==> src/rtl/control_multi_pkg.sv <==
// Shared definitions for the multi-cycle control unit: opcodes, state
// encodings, datapath select codes, error codes and the control bundle.
package control_multi_pkg;

   // Instruction opcodes (IR[31:26])
   localparam logic [5:0] OP_R   = 6'h00;
   localparam logic [5:0] OP_LW  = 6'h23;
   localparam logic [5:0] OP_SW  = 6'h2B;
   localparam logic [5:0] OP_BEQ = 6'h04;
   localparam logic [5:0] OP_J   = 6'h02;

   // FSM states, 4-bit encoding
   typedef enum logic [3:0] {
      S_FETCH  = 4'd0,
      S_DECODE = 4'd1,
      S_MEMADR = 4'd2,
      S_MEMRD  = 4'd3,
      S_MEMWB  = 4'd4,
      S_MEMWR  = 4'd5,
      S_EXEC   = 4'd6,
      S_RWB    = 4'd7,
      S_BRANCH = 4'd8,
      S_JUMP   = 4'd9,
      S_HALT   = 4'd10
   } state_t;

   // ALUOp codes
   localparam logic [1:0] ALUOP_ADD   = 2'b00;
   localparam logic [1:0] ALUOP_SUB   = 2'b01;
   localparam logic [1:0] ALUOP_FUNCT = 2'b10;

   // ALUSrcB codes
   localparam logic [1:0] SRCB_B        = 2'b00;
   localparam logic [1:0] SRCB_FOUR     = 2'b01;
   localparam logic [1:0] SRCB_SEXT     = 2'b10;
   localparam logic [1:0] SRCB_SEXT_SH2 = 2'b11;

   // PCSource codes
   localparam logic [1:0] PCSRC_ALU    = 2'b00;
   localparam logic [1:0] PCSRC_ALUOUT = 2'b01;
   localparam logic [1:0] PCSRC_JUMP   = 2'b10;

   // err_code values
   localparam logic [1:0] ERR_NONE    = 2'b00;
   localparam logic [1:0] ERR_ILLEGAL = 2'b01;
   localparam logic [1:0] ERR_TIMEOUT = 2'b10;

   // Full set of control strobes produced for one state
   typedef struct packed {
      logic       pc_write;
      logic       pc_write_cond;
      logic       iord;
      logic       mem_read;
      logic       mem_write;
      logic       ir_write;
      logic       mem_to_reg;
      logic       reg_dst;
      logic       reg_write;
      logic       alu_src_a;
      logic [1:0] alu_src_b;
      logic [1:0] alu_op;
      logic [1:0] pc_source;
      logic       instr_done;
      logic       halted;
   } ctrl_t;

   // States that talk to memory and therefore wait on mem_ready
   function automatic logic is_mem_state(input state_t s);
      return (s == S_FETCH) || (s == S_MEMRD) || (s == S_MEMWR);
   endfunction

endpackage

==> src/rtl/control_multi_out_decode.sv <==
// Combinational state-to-control decode for the multi-cycle control unit.
// Moore outputs except the FETCH IR/PC load and the store completion pulse,
// which are qualified by mem_ready.
module mc_out_decode
   import control_multi_pkg::*;
(
   input  state_t state,
   input  logic   mem_ready,
   output ctrl_t  ctrl
);

   // Decode the current state into datapath strobes and selects
   always_comb begin
      ctrl.pc_write      = 1'b0;
      ctrl.pc_write_cond = 1'b0;
      ctrl.iord          = 1'b0;
      ctrl.mem_read      = 1'b0;
      ctrl.mem_write     = 1'b0;
      ctrl.ir_write      = 1'b0;
      ctrl.mem_to_reg    = 1'b0;
      ctrl.reg_dst       = 1'b0;
      ctrl.reg_write     = 1'b0;
      ctrl.alu_src_a     = 1'b0;
      ctrl.alu_src_b     = SRCB_B;
      ctrl.alu_op        = ALUOP_ADD;
      ctrl.pc_source     = PCSRC_ALU;
      ctrl.instr_done    = 1'b0;
      ctrl.halted        = 1'b0;
      case (state)
         S_FETCH: begin
            ctrl.mem_read  = 1'b1;
            ctrl.alu_src_b = SRCB_FOUR;
            if (mem_ready) begin
               ctrl.ir_write = 1'b1;
               ctrl.pc_write = 1'b1;
            end else begin
               ctrl.ir_write = 1'b0;
               ctrl.pc_write = 1'b0;
            end
         end
         S_DECODE: begin
            // branch target PC + (sext << 2) lands in ALUOut
            ctrl.alu_src_b = SRCB_SEXT_SH2;
         end
         S_MEMADR: begin
            ctrl.alu_src_a = 1'b1;
            ctrl.alu_src_b = SRCB_SEXT;
         end
         S_MEMRD: begin
            ctrl.mem_read = 1'b1;
            ctrl.iord     = 1'b1;
         end
         S_MEMWB: begin
            ctrl.reg_write  = 1'b1;
            ctrl.mem_to_reg = 1'b1;
            ctrl.instr_done = 1'b1;
         end
         S_MEMWR: begin
            ctrl.mem_write = 1'b1;
            ctrl.iord      = 1'b1;
            if (mem_ready) begin
               ctrl.instr_done = 1'b1;
            end else begin
               ctrl.instr_done = 1'b0;
            end
         end
         S_EXEC: begin
            ctrl.alu_src_a = 1'b1;
            ctrl.alu_op    = ALUOP_FUNCT;
         end
         S_RWB: begin
            ctrl.reg_write  = 1'b1;
            ctrl.reg_dst    = 1'b1;
            ctrl.instr_done = 1'b1;
         end
         S_BRANCH: begin
            ctrl.alu_src_a     = 1'b1;
            ctrl.alu_op        = ALUOP_SUB;
            ctrl.pc_write_cond = 1'b1;
            ctrl.pc_source     = PCSRC_ALUOUT;
            ctrl.instr_done    = 1'b1;
         end
         S_JUMP: begin
            ctrl.pc_write   = 1'b1;
            ctrl.pc_source  = PCSRC_JUMP;
            ctrl.instr_done = 1'b1;
         end
         S_HALT: begin
            ctrl.halted = 1'b1;
         end
         default: begin
            // unused encodings: keep every strobe quiet
            ctrl.halted = 1'b0;
         end
      endcase
   end

endmodule

==> src/rtl/control_multi.sv <==
// Multi-cycle control FSM for the shared-memory MIPS datapath.
// Holds the state register, the memory-wait watchdog and the sticky error
// code; output decode lives in mc_out_decode.
module control_multi
   import control_multi_pkg::*;
#(
   parameter int WAIT_LIMIT = 16,
   parameter int CNT_W      = 8
)
(
   input  logic       clk,
   input  logic       rst,
   input  logic [5:0] opcode,
   input  logic       mem_ready,
   output logic       PCWrite,
   output logic       PCWriteCond,
   output logic       IorD,
   output logic       MemRead,
   output logic       MemWrite,
   output logic       IRWrite,
   output logic       MemtoReg,
   output logic       RegDst,
   output logic       RegWrite,
   output logic       ALUSrcA,
   output logic [1:0] ALUSrcB,
   output logic [1:0] ALUOp,
   output logic [1:0] PCSource,
   output logic       instr_done,
   output logic       halted,
   output logic [1:0] err_code
);

   // The limit cycle is the WAIT_LIMIT-th consecutive wait cycle
   localparam logic [CNT_W-1:0] LIMIT_LAST = CNT_W'(WAIT_LIMIT - 1);
   localparam logic [CNT_W-1:0] CNT_MAX    = {CNT_W{1'b1}};
   localparam logic [CNT_W-1:0] CNT_ONE    = CNT_W'(1);
   localparam bit               WD_ON      = (WAIT_LIMIT != 0);

   state_t           state_r;
   state_t           next_state_s;
   logic [1:0]       err_code_r;
   logic [1:0]       next_err_s;
   logic [CNT_W-1:0] wait_cnt_r;
   logic [5:0]       opcode_r;
   logic             mem_wait_s;
   logic             timeout_s;
   ctrl_t            ctrl_s;

   assign mem_wait_s = is_mem_state(state_r) && !mem_ready;
   assign timeout_s  = WD_ON && mem_wait_s && (wait_cnt_r == LIMIT_LAST);

   // Next-state and error-code selection
   always_comb begin
      next_state_s = state_r;
      next_err_s   = err_code_r;
      case (state_r)
         S_FETCH: begin
            if (mem_ready) begin
               next_state_s = S_DECODE;
            end else if (timeout_s) begin
               next_state_s = S_HALT;
               next_err_s   = ERR_TIMEOUT;
            end else begin
               next_state_s = S_FETCH;
            end
         end
         S_DECODE: begin
            case (opcode)
               OP_R:         next_state_s = S_EXEC;
               OP_LW, OP_SW: next_state_s = S_MEMADR;
               OP_BEQ:       next_state_s = S_BRANCH;
               OP_J:         next_state_s = S_JUMP;
               default: begin
                  next_state_s = S_HALT;
                  next_err_s   = ERR_ILLEGAL;
               end
            endcase
         end
         S_MEMADR: begin
            // lw/sw choice comes from the opcode captured in DECODE
            if (opcode_r == OP_SW) begin
               next_state_s = S_MEMWR;
            end else begin
               next_state_s = S_MEMRD;
            end
         end
         S_MEMRD: begin
            if (mem_ready) begin
               next_state_s = S_MEMWB;
            end else if (timeout_s) begin
               next_state_s = S_HALT;
               next_err_s   = ERR_TIMEOUT;
            end else begin
               next_state_s = S_MEMRD;
            end
         end
         S_MEMWB:  next_state_s = S_FETCH;
         S_MEMWR: begin
            if (mem_ready) begin
               next_state_s = S_FETCH;
            end else if (timeout_s) begin
               next_state_s = S_HALT;
               next_err_s   = ERR_TIMEOUT;
            end else begin
               next_state_s = S_MEMWR;
            end
         end
         S_EXEC:   next_state_s = S_RWB;
         S_RWB:    next_state_s = S_FETCH;
         S_BRANCH: next_state_s = S_FETCH;
         S_JUMP:   next_state_s = S_FETCH;
         S_HALT:   next_state_s = S_HALT;
         default:  next_state_s = S_HALT;
      endcase
   end

   // State and sticky error register
   always_ff @(posedge clk or negedge rst) begin
      if (!rst) begin
         state_r    <= S_FETCH;
         err_code_r <= ERR_NONE;
      end else begin
         state_r    <= next_state_s;
         err_code_r <= next_err_s;
      end
   end

   // Memory wait counter: restarts on every state change, counts idle memory cycles
   always_ff @(posedge clk or negedge rst) begin
      if (!rst) begin
         wait_cnt_r <= {CNT_W{1'b0}};
      end else if (next_state_s != state_r) begin
         wait_cnt_r <= {CNT_W{1'b0}};
      end else if (mem_wait_s && (wait_cnt_r != CNT_MAX)) begin
         wait_cnt_r <= wait_cnt_r + CNT_ONE;
      end else begin
         wait_cnt_r <= wait_cnt_r;
      end
   end

   // Opcode capture in DECODE for the later lw/sw split
   always_ff @(posedge clk or negedge rst) begin
      if (!rst) begin
         opcode_r <= 6'd0;
      end else if (state_r == S_DECODE) begin
         opcode_r <= opcode;
      end else begin
         opcode_r <= opcode_r;
      end
   end

   mc_out_decode u_out_decode (
      .state     (state_r),
      .mem_ready (mem_ready),
      .ctrl      (ctrl_s)
   );

   assign PCWrite     = ctrl_s.pc_write;
   assign PCWriteCond = ctrl_s.pc_write_cond;
   assign IorD        = ctrl_s.iord;
   assign MemRead     = ctrl_s.mem_read;
   assign MemWrite    = ctrl_s.mem_write;
   assign IRWrite     = ctrl_s.ir_write;
   assign MemtoReg    = ctrl_s.mem_to_reg;
   assign RegDst      = ctrl_s.reg_dst;
   assign RegWrite    = ctrl_s.reg_write;
   assign ALUSrcA     = ctrl_s.alu_src_a;
   assign ALUSrcB     = ctrl_s.alu_src_b;
   assign ALUOp       = ctrl_s.alu_op;
   assign PCSource    = ctrl_s.pc_source;
   assign instr_done  = ctrl_s.instr_done;
   assign halted      = ctrl_s.halted;
   assign err_code    = err_code_r;

endmodule

==> config.mk <==
export PLATFORM = ihp-sg13g2
export DESIGN_NAME = control_multi
export DESIGN_NICKNAME = d
export VERILOG_FILES = /design/src/rtl/control_multi_pkg.sv /design/src/rtl/control_multi_out_decode.sv /design/src/rtl/control_multi.sv
export SDC_FILE = /design/constraint.sdc
export NUM_CORES = 1
export LEC_CHECK = 0
export BUFFER_PORTS_ARGS = -buffer_cell sg13g2_buf_2
export CELL_PAD_IN_SITES_DETAIL_PLACEMENT = 1
export CELL_PAD_IN_SITES_GLOBAL_PLACEMENT = 2
export CORE_MARGIN = 20
export CORE_UTILIZATION = 38
export DETAILED_ROUTE_END_ITERATION = 6
export GPL_ROUTABILITY_DRIVEN = 0
export GPL_TIMING_DRIVEN = 0
export PLACE_DENSITY_LB_ADDON = 0.1
export SLEW_MARGIN = 30
export SYNTH_ARGS = -nofsm -noshare
export SYNTH_HDL_FRONTEND = slang
export SYNTH_SLANG_ARGS = --single-unit
export TNS_END_PERCENT = 50
==> constraint.sdc <==
create_clock -name clk -period 2.3 [get_ports clk]
set_clock_uncertainty 0.05 [all_clocks]
set_input_delay 0.46 -clock clk [delete_from_list [all_inputs] [get_ports clk]]
set_output_delay 0.46 -clock clk [all_outputs]
set_load 0.005 [all_outputs]
# --- Yosys cells after proc, flatten, opt, wreduce, memory -nomap -nowiden ---
# Cells that the tools add are included.
word_totals:
  reg_bits: 20
  inputBits: 9
  output_inout_bits: 20
  word_cells: 76
op_classes:
  addsub: 1
  eq_ne: 21
  muxes: 31
  reduce_logical: 19
op_table:
  columns: ["cell", "n"]
  rows:
  - ["$pmux 4 s7", 1]
  - ["$mux 4", 6]
  - ["$eq 6x6->1 const B", 3]
  - ["$eq 4x3->1 const B", 4]
  - ["$mux 8", 2]
  - ["$pmux 4 s4", 1]
  - ["$eq 4x4->1 const B", 3]
  - ["$pmux 2 s2", 3]
  - ["$mux 1", 11]
  - ["$add 8x1->8 const B", 1]
  - ["$eq 4x2->1 const B", 2]
  - ["$eq 8x4->1 const B", 1]
  - ["$ne 8x8->1 const B", 1]
  - ["$reduce_or 2->1", 4]
  - ["$eq 6x2->1 const B", 1]
  - ["$eq 6x3->1 const B", 1]
  - ["$logic_not 6->1", 1]
  - ["$mux 2", 3]
  - ["$pmux 2 s3", 1]
  - ["$reduce_or 3->1", 2]
  - ["$reduce_or 5->1", 1]
  - ["$eq 4x1->1 const B", 1]
  - ["$logic_not 4->1", 1]
  - ["$ne 2x2->1 const B", 2]
  - ["10 further kinds", 15]

# --- Logic depth before layout (Yosys ltp) ---
# Gate-level depths: netlist (run 1).
logic_depth:
  depth_word: 10
  depth_mapped: 8
  depth_no_buf: 5

# --- Hierarchy ---
# A second synthesis (run 1) with hierarchy kept.
unflattened:
  cells_unflattened: 167
  hier_area_um2: 2576.4
by_module_without_submodules:
  columns: ["mod", "instances", "cells_per_inst", "area_per_inst_um2"]
  rows:
  - ["control_multi", 1, 134, 2262.5]
  - ["mc_out_decode", 1, 33, 313.9]

# --- Worst setup path after synthesis (run 1) ---
# OpenSTA, ideal clock, no wires.
synth_path:
  kind: "input to register"
  startpoint: "in opcode[5]"
  endpoint: "reg wait_cnt_r[6]"
  t_arrival_ps: 1264
  required_ps: 2115
  setup_slack_ps: 851
  path_stages: 6
  n_path_buf: 1
  path_cell_list: "or3_1 > nor3_1 > a221oi_1 > or3_1 > buf_8 > nor4_2"
synth_via:
  elab_chain_len: 6
synth_lines:
  columns: ["element", "line_no", "source"]
  rows:
  - ["start, declared", "control_multi.sv:13", "input logic [5:0] opcode,"]
  - ["$eq 6x6->1", "control_multi.sv:68", "case (opcode)"]
  - ["$reduce_or 2->1", null, null]
  - ["$pmux 4 s4 *", "control_multi.sv:68", null]
  - ["$pmux 4 s7 *", "control_multi.sv:56", "case (state_r)"]
  - ["$ne 4x4->1 *", "control_multi.sv:132", "end else if (next_state_s != state_r) begin"]
  - ["$mux 8 / $reduce_bool 2->1 (equally long branches)", null, null]
  - ["end signal, assigned", "control_multi.sv:131", "wait_cnt_r <= {CNT_W{1'b0}};"]
  - ["end signal, assigned", "control_multi.sv:133", "wait_cnt_r <= {CNT_W{1'b0}};"]
  - ["end signal, assigned", "control_multi.sv:135", "wait_cnt_r <= wait_cnt_r + CNT_ONE;"]
  - ["end, declared", "control_multi.sv:43", "logic [CNT_W-1:0] wait_cnt_r;"]
# Every way passes the cells marked *; elsewhere a longest branch is shown, timed or not.
# A chain may end at the register's enable or synchronous reset.

# --- Worst setup path in the final report (run 1) ---
layout_path:
  startpoint: "reg state_r[3]"
  endpoint: "out ALUOp[0]"
layout_via:
  elab_chain_len: 2
layout_lines:
  columns: ["element", "line_no", "source"]
  rows:
  - ["start, declared", "control_multi.sv:39", "state_t state_r;"]
  - ["start signal, assigned", "control_multi.sv:123", "state_r <= next_state_s;"]
  - ["$eq 4x4->1 / $eq 4x3->1 (equally long branches)", "control_multi_out_decode.sv:29", "case (state)"]
  - ["$pmux 2 s2 *", "control_multi_out_decode.sv:29", null]
  - ["end, declared", "control_multi.sv:26", "output logic [1:0] ALUOp,"]
# Marked as above.

==> impl_metrics.env, run 1 <==
export IMPL_cp_data_arrival_time_ns=1.31
export IMPL_grt_pass1_wl_mm=8.83
export IMPL_leakage_nw=191
export IMPL_ant_nets=0
export IMPL_yosys_warnings=1
export IMPL_ys_flop_type="dfrbpq_1"
export IMPL_clk_pin_slew_ns=0.05
export IMPL_finalPower_mw=0.642
export IMPL_maxSlewViolCount=0
export IMPL_syn_to_final_growth_pct=15.4
export IMPL_grt_pass1_vias=1392
export IMPL_crit_path_start_kind="flop"
export IMPL_timing_final_ws_setup_ns=0.482
export IMPL_wl_metal2_mm=3.19
export IMPL_port_buffer_count=28
export IMPL_holdPathStages=2
export IMPL_post_cts_setup_buffers=0
export IMPL_maxCapViolations=0
export IMPL_min_path_type="flop to flop"
export IMPL_syn_avg_cell_area_um2=14.9
export IMPL_num_antenna_cells=0
export IMPL_dp_slack_ns=0.643
export IMPL_r2r_end="wait_cnt_r[6]"
export IMPL_die_area_um2=14500
export IMPL_vias=1288
export IMPL_grt_max_degree=9
export IMPL_synth_net_count=173
export IMPL_drv_fanout=0
export IMPL_drt_iter0_markers=46
export IMPL_grt_antenna_before_repair=0
export IMPL_synth_seq_cells=20
export IMPL_fin_crit_ns=1.82
export IMPL_drive_above_1_share=0.211
export IMPL_io_pins=29
export IMPL_grt_util_all_layers=0.0545
export IMPL_cts_sinks=20
export IMPL_end_kind="primary output"
export IMPL_reg2reg_depth=9
export IMPL_hold_slack_ns=0.245
export IMPL_fin_util=0.470
export IMPL_firstDrtPassIters=4
export IMPL_cts_buffer_depth=2
export IMPL_grt_overflow=0
export IMPL_ys_seq_area_frac=0.400
export IMPL_fin_tns_setup_ns=0
export IMPL_drc_errors=0
export IMPL_dpl_hpwl_mm=4.35
export IMPL_cts_resized=0
export IMPL_drt_total_wl_mm=5.37
export IMPL_path_class="flop to primary output"
export IMPL_setup_viol=0
export IMPL_postSynthCellCount=164
export IMPL_instances_no_fill=204
export IMPL_reg2reg_slack_ns=0.72
export IMPL_synth_area_um2=2450
export IMPL_numPlacedInstances=199
export IMPL_p_per_area_nw_per_um2=227
export IMPL_min_period_over_period=0.790
export IMPL_critPathMaxFanout=8
export IMPL_fin_area_um2=2830
export IMPL_ys_types=30
export IMPL_fin_nets=215
export IMPL_vias_per_cell=6.31
export IMPL_htree_levels=2
export IMPL_metal4_length_um=72
export IMPL_timing_rr_start="state_r[1]"
export IMPL_hold_end="err_code[0]"
export IMPL_finalHoldViolCount=0
export IMPL_dr_wl_metal3_mm=2.11
export IMPL_coreArea_um2=6020
export IMPL_required_ns=1.79
export IMPL_cts_tree="done"
export IMPL_die_h_um=120
export IMPL_start_util=0.407
export IMPL_max_freq_mhz=550
export IMPL_postPlaceCellArea_um2=2760
export IMPL_holdCritStartpoint="err_code[0]"
export IMPL_cts_buffers_inserted=5
export IMPL_die_w_um=120
export IMPL_worstSkewPairLatency_ns=0.19
export IMPL_taps=0
export IMPL_grt_setup_unrepaired="false"
export IMPL_routedWlPerCell_um=26.3
export IMPL_cts_root_buf="buf_4"
export IMPL_num_rows=20
export IMPL_status="completed"
export IMPL_cts_hold_buf=0
export IMPL_worst_pin_slew_ns=0.351
export IMPL_maxSlewHeadroom=0.860
export IMPL_ir_drop_uv=1250
==> how the worst max path moves through the flow <==
| stage | slack (ns) | to | startpoint |
|---|---|---|---|
| after floorplan | 0.85 | wait_cnt_r[6] | opcode[5] |
| after global placement | 0.65 | wait_cnt_r[5] | mem_ready |
| after detailed placement | 0.64 | wait_cnt_r[6] | opcode[5] |
| after CTS | 0.48 | ALUOp[0] | state_r[3] |
| after global routing | 0.38 | ALUOp[0] | state_r[3] |
| final | 0.48 | ALUOp[0] | state_r[3] |
==> cells in the mapped netlist, drive strengths merged (3+ instances only) <==
master / number / area [um2]
a21o: 3 / 38.1
a21oi: 10 / 90.7
and2: 6 / 54.4
and4: 5 / 74.4
buf: 12 / 127
dfrbpq: 20 / 980
inv: 6 / 32.7
mux2: 5 / 90.7
nand2: 7 / 50.8
nand2b: 7 / 63.5
nand3: 5 / 45.4
nand4: 4 / 43.5
nor2: 20 / 145
nor2b: 4 / 36.3
nor3: 13 / 118
nor4: 6 / 98.0
o21ai: 8 / 72.6
or2: 5 / 45.4
xnor2: 3 / 43.5
xor2: 5 / 72.6
==> cell type report <==
| type | count | area (um2) |
|---|---|---|
| fillers | 439 | 3200 |
| flip-flops and latches | 20 | 980 |
| plain buffers | 12 | 127 |
| inverters | 6 | 32.7 |
| repair buffers | 35 | 305 |
| multi-input cells | 126 | 1310 |
| clock buffers | 5 | 72.6 |
==> registers in the layout, summed over array words and instances (netlist names) <==
signal      cells
wait_cnt_r      8
opcode_r        6
err_code        2
state_r         4
==> routing by layer <==
metal / global-route usage / part of all wire
Metal2: 0.150 / 0.59
Metal3: 0.0776 / 0.39
Metal4: 0 / 0.013
Metal5: 0 / 0
==> where the power goes <==
part / switching [mW] / total, mW / internal [mW]
Clock: 0.0789 / 0.159 / 0.0800
Combinational: 0.0127 / 0.0216 / 0.00890
Sequential: 0.00165 / 0.462 / 0.460
Total: 0.0932 / 0.642 / 0.549
==> cells by family after synthesis <==
logic type / share of synthesized area
AO/OA/AOI/OAI: 0.103
XOR/XNOR: 0.0474
buffers and inverters: 0.0651
flip-flops: 0.400
multiplexers: 0.0370
AND/OR/NAND/NOR: 0.348
==> layout by cell type, fill, tap and decap left out, types with 6 or more instances in the layout <==
cell type / count
inv_1: 6
o21ai_1: 8
a21oi_1: 10
buf_1: 13
nor3_1: 13
dfrbpq_1: 20
nand2b_1: 7
buf_2: 32
and2_1: 6
nor2_1: 20
nand2_1: 7
==> critical path: stages (launching register included) <==
cell and delay (ns):
dfrbpq_1 0.18, buf_2 0.11, buf_1 0.11, buf_1 0.17, nand2b_1 0.19, nor3_1 0.17, buf_1 0.11, buf_2 0.07
Power figures use the tool's default switching activity.
==> inputs of run 2 (changes only) <==
--- a/config.mk
+++ b/config.mk
@@ -9,7 +9,7 @@
 export CELL_PAD_IN_SITES_DETAIL_PLACEMENT = 1
 export CELL_PAD_IN_SITES_GLOBAL_PLACEMENT = 2
 export CORE_MARGIN = 20
-export CORE_UTILIZATION = 38
+export CORE_UTILIZATION = 35
 export DETAILED_ROUTE_END_ITERATION = 6
 export GPL_ROUTABILITY_DRIVEN = 0
 export GPL_TIMING_DRIVEN = 0
==> constraint.sdc (replaced) <==
create_clock -name clk -period 1.8 [get_ports clk]
set_clock_uncertainty 0.05 [all_clocks]
set_input_delay 0.36 -clock clk [delete_from_list [all_inputs] [get_ports clk]]
set_output_delay 0.36 -clock clk [all_outputs]
set_load 0.005 [all_outputs]
==> impl_metrics.env, run 2 (same netlist as run 1, synthesis figures left out) <==
export IMPL_status="completed"
export IMPL_worstSkewPairLatency_ns=0.19
export IMPL_cts_buffer_depth=2
export IMPL_leakage_nw=229
export IMPL_min_path_type="flop to flop"
export IMPL_cpPeakStageDelay_ns=0.19
export IMPL_dpl_hpwl_mm=4.33
export IMPL_grt_antenna_before_repair=0
export IMPL_grt_util_all_layers=0.0498
export IMPL_port_buffer_count=28
export IMPL_instances_no_fill=204
export IMPL_final_cell_mix="32 x buf_2, 20 x nor2_1, 20 x dfrbpq_1, 13 x buf_1, 13 x nor3_1"
export IMPL_num_antenna_cells=0
export IMPL_largest_register="wait_cnt_r"
export IMPL_holdPathStages=2
export IMPL_grt_overflow=0
export IMPL_post_cts_setup_buffers=0
export IMPL_grt_setup_unrepaired="false"
export IMPL_vias_per_cell=6.11
export IMPL_reg2reg_depth=9
export IMPL_die_h_um=124
export IMPL_final_common_cell="buf_2"
export IMPL_drv_fanout=0
export IMPL_reg_top3="wait_cnt_r: 8 flops, opcode_r: 6 flops, state_r: 4 flops"
export IMPL_reg2reg_slack_ns=0.25
export IMPL_path_cells="buf_2 > buf_1 > buf_1 > nand2b_2 > nor3_1 > buf_1 > buf_2"
export IMPL_maxSlewHeadroom=0.846
export IMPL_drive_above_1_share=0.216
export IMPL_drc_errors=0
export IMPL_taps=0
export IMPL_cts_root_buf="buf_4"
export IMPL_cts_sinks=20
export IMPL_vias=1246
export IMPL_ir_drop_uv=1500
export IMPL_maxSlewViolCount=0
export IMPL_syn_to_final_growth_pct=15.6
export IMPL_cp_num_cells=7
export IMPL_crit_path_start_kind="flop"
export IMPL_start_util=0.370
export IMPL_die_area_um2=15300
export IMPL_p_per_area_nw_per_um2=290
export IMPL_fin_crit_ns=1.67
export IMPL_worst_path_buf_inv=5
export IMPL_slowest_stage="buf_1"
export IMPL_maxCapViolations=0
export IMPL_cp_common_cell="buf_1"
export IMPL_n_fill_cell=492
export IMPL_routedWlPerCell_um=26.3
export IMPL_largest_register_ffs=8
export IMPL_hold_slack_ns=0.237
export IMPL_htree_levels=2
export IMPL_end_kind="primary output"
export IMPL_path_class="flop to primary output"
export IMPL_timing_final_ws_setup_ns=0.131
export IMPL_dp_slack_ns=0.217
export IMPL_coreArea_um2=6630
export IMPL_required_ns=1.39
export IMPL_cts_tree="done"
export IMPL_firstDrtPassIters=4
export IMPL_grt_pass1_vias=1330
export IMPL_clk_pin_slew_ns=0.04
export IMPL_setup_viol=0
export IMPL_numPlacedInstances=199
export IMPL_min_period_over_period=0.927
export IMPL_drt_iter0_markers=64
export IMPL_cp_top_family="buffers and inverters"
export IMPL_fin_tns_setup_ns=0
export IMPL_io_pins=29
export IMPL_die_w_um=124
export IMPL_finalHoldViolCount=0
export IMPL_drt_total_wl_mm=5.37
export IMPL_num_rows=21
export IMPL_worst_pin_slew_ns=0.385
export IMPL_finalPower_mw=0.821
export IMPL_grt_max_degree=9
export IMPL_max_freq_mhz=599
export IMPL_critPathMaxFanout=8
export IMPL_ant_nets=0
export IMPL_cp_data_arrival_time_ns=1.26
export IMPL_cts_buffers_inserted=5
export IMPL_fin_nets=215
export IMPL_grt_pass1_wl_mm=8.60
[run 2: layout make-up]
class	instances	area (um2)	area share
flip-flops and latches	20	980	0.346
inverters	6	32.7	0.0115
repair buffers	35	305	0.108
plain buffers	12	127	0.0448
multi-input cells	126	1320	0.465
clock buffers	5	72.6	0.0256
[run 2: worst paths after layout]
check	start	to
setup / recovery	state_r[3]	ALUOp[0]
max in group asynchronous	rst	wait_cnt_r[4]
min in group asynchronous	rst	state_r[0]
setup reg to reg	state_r[1]	wait_cnt_r[6]
hold / removal	opcode_r[5]	opcode_r[5]
hold reg to reg	opcode_r[5]	opcode_r[5]
[run 2: timing repair]
item,4_1_cts,5_1_grt
resized for setup,0,1
hold buffers,0,0
setup endpoints to repair,0,3
endpoints found under the hold margin,0,0
[run 2: report_power, final]
part           switching, mW  internal [mW]
logic                 0.0159         0.0114
registers            0.00182          0.588
clock network          0.101          0.102
[run 2: per-layer routing]
layer	part of all wire	routed length [um]	track usage
Metal5	0	0	0
Metal4	0.013	68	0
Metal3	0.38	2040	0.0692
Metal2	0.61	3270	0.139
[run 2: worst register-to-register path: cells and delay by family, from the launching register on]
| family | cells | stage delay, ns |
|---|---|---|
| buffers and inverters | 5 | 0.69 |
| AND/OR/NAND/NOR | 3 | 0.37 |
| AO/OA/AOI/OAI | 1 | 0.12 |
| flip-flops | 1 | 0.19 |
[run 2: stage by stage]
stage / area [um2] / util
2_1_floorplan: 2450 / -
3_3_place_gp: 2710 / 0.408
3_5_place_dp: 2760 / 0.416
4_1_cts: 2830 / 0.427
5_1_grt: 2830 / 0.427
6_report: 2830 / 0.427
==> inputs of run 3 (changes only) <==
--- a/config.mk
+++ b/config.mk
@@ -5,6 +5,7 @@
 export SDC_FILE = /design/constraint.sdc
 export NUM_CORES = 1
 export LEC_CHECK = 0
+export ABC_CLOCK_PERIOD_IN_PS = 1800
 export BUFFER_PORTS_ARGS = -buffer_cell sg13g2_buf_2
 export CELL_PAD_IN_SITES_DETAIL_PLACEMENT = 1
 export CELL_PAD_IN_SITES_GLOBAL_PLACEMENT = 2
@@ -13,7 +14,7 @@
 export DETAILED_ROUTE_END_ITERATION = 6
 export GPL_ROUTABILITY_DRIVEN = 0
 export GPL_TIMING_DRIVEN = 0
-export PLACE_DENSITY_LB_ADDON = 0.1
+export PLACE_DENSITY_LB_ADDON = 0.3
 export SLEW_MARGIN = 30
 export SYNTH_ARGS = -nofsm -noshare
 export SYNTH_HDL_FRONTEND = slang
==> impl_metrics.env, run 3 (same netlist as run 1, synthesis figures left out) <==
export IMPL_grt_pass1_vias=1417
export IMPL_n_fill_cell=490
export IMPL_maxSlewViolCount=0
export IMPL_cts_root_buf="buf_4"
export IMPL_drive_above_1_share=0.225
export IMPL_cts_resized=0
export IMPL_worstSkewPairLatency_ns=0.19
export IMPL_critPathMaxFanout=8
export IMPL_finalHoldViolCount=0
export IMPL_leakage_nw=232
export IMPL_grt_setup_unrepaired="false"
export IMPL_grt_max_degree=9
export IMPL_postPlaceCellArea_um2=2760
export IMPL_num_rows=21
export IMPL_reg_top3="wait_cnt_r: 8 flops, opcode_r: 6 flops, state_r: 4 flops"
export IMPL_coreArea_um2=6630
export IMPL_die_h_um=124
export IMPL_io_pins=29
export IMPL_port_buffer_count=28
export IMPL_setup_viol=0
export IMPL_num_antenna_cells=0
export IMPL_die_w_um=124
export IMPL_numPlacedInstances=199
export IMPL_grt_antenna_before_repair=0
export IMPL_path_class="flop to primary output"
export IMPL_vias=1290
export IMPL_cts_buffer_depth=2
export IMPL_largest_register="wait_cnt_r"
export IMPL_fin_area_um2=2840
export IMPL_cts_tree="done"
export IMPL_min_path_type="flop to flop"
export IMPL_grt_util_all_layers=0.0537
export IMPL_fin_nets=215
export IMPL_fin_tns_setup_ns=0
export IMPL_dpl_hpwl_mm=4.64
export IMPL_die_area_um2=15300
export IMPL_required_ns=1.39
export IMPL_p_per_area_nw_per_um2=289
export IMPL_grt_pass1_wl_mm=9.27
export IMPL_status="completed"
export IMPL_ant_nets=0
export IMPL_grt_overflow=0
export IMPL_post_cts_setup_buffers=0
export IMPL_maxCapViolations=0
export IMPL_final_cell_mix="33 x buf_2, 20 x nor2_1, 20 x dfrbpq_1, 13 x nor3_1, 12 x buf_1"
export IMPL_firstDrtPassIters=4
export IMPL_reg2reg_slack_ns=0.21
export IMPL_routedWlPerCell_um=28.3
export IMPL_clk_pin_slew_ns=0.04
export IMPL_drc_errors=0
export IMPL_instances_no_fill=204
export IMPL_fin_crit_ns=1.68
export IMPL_ir_drop_uv=1420
export IMPL_syn_to_final_growth_pct=15.9
export IMPL_drt_iter0_markers=67
export IMPL_cp_data_arrival_time_ns=1.27
export IMPL_final_common_cell="buf_2"
export IMPL_start_util=0.370
export IMPL_cts_hold_buf=0
export IMPL_vias_per_cell=6.32
export IMPL_min_period_over_period=0.934
export IMPL_cts_buffers_inserted=5
export IMPL_end_kind="primary output"
export IMPL_htree_levels=2
export IMPL_cts_sinks=20
export IMPL_taps=0
export IMPL_largest_register_ffs=8
export IMPL_max_freq_mhz=595
export IMPL_crit_path_start_kind="flop"
export IMPL_drt_total_wl_mm=5.78
export IMPL_drv_fanout=0
export IMPL_maxSlewHeadroom=0.865
export IMPL_worst_pin_slew_ns=0.339
run 3: cell count changes in the layout (fill, tap and decap cells not counted):
cell / before / now
a21oi_1: 10 / 9
a21oi_2: 0 / 1
buf_1: 13 / 12
buf_2: 32 / 33
run 3: path summary, 6_finish.rpt:
check	from	to	depth (start not counted)
max reg2reg	state_r[1]	wait_cnt_r[4]	9
min	opcode_r[5]	opcode_r[5]	2
min reg2reg	opcode_r[5]	opcode_r[5]	2
max	state_r[3]	RegWrite	7
max in group asynchronous	rst	err_code[0]	3
min in group asynchronous	rst	wait_cnt_r[6]	1
run 3: worst max-delay path, cell delays in order (launching register included):
cell,delay (ns)
dfrbpq_1,0.17
buf_2,0.11
buf_1,0.10
buf_1,0.16
nand2b_1,0.18
nor3_1,0.17
or2_1,0.11
buf_2,0.08
run 3: final cells by class:
cell class | instances | area, um2 | area share
clock buffers | 5 | 72.6 | 0.0255
repair buffers | 35 | 307 | 0.108
plain buffers | 12 | 127 | 0.0447
flip-flops and latches | 20 | 980 | 0.345
multi-input cells | 126 | 1320 | 0.466
inverters | 6 | 32.7 | 0.0115
run 3: where the power goes:
group	switching (mW)	internal, mW
Combinational	0.0161	0.0114
Clock	0.101	0.102
Sequential	0.00215	0.588
Total	0.119	0.702
run 3: per-layer routing:
layer,vias to the layer above,wire [um],global-route usage
Metal4,0,149,0.000304
Metal3,29,2520,0.0802
Metal2,590,3110,0.143
Metal1,671,-,-
Metal5,-,0,0
run 3: through the flow:
| step | power, mW | utilization | hold slack, ns | setup WS [ns] |
|---|---|---|---|---|
| 2_1_floorplan | 0.605 | - | 0.213 | 0.451 |
| 3_3_place_gp | 0.622 | 0.408 | 0.223 | 0.245 |
| 3_5_place_dp | 0.625 | 0.416 | 0.226 | 0.159 |
| 4_1_cts | 0.826 | 0.427 | 0.238 | 0.0403 |
| 5_1_grt | 0.843 | 0.429 | 0.261 | 0.0297 |
| 6_report | 0.821 | 0.429 | 0.234 | 0.118 |
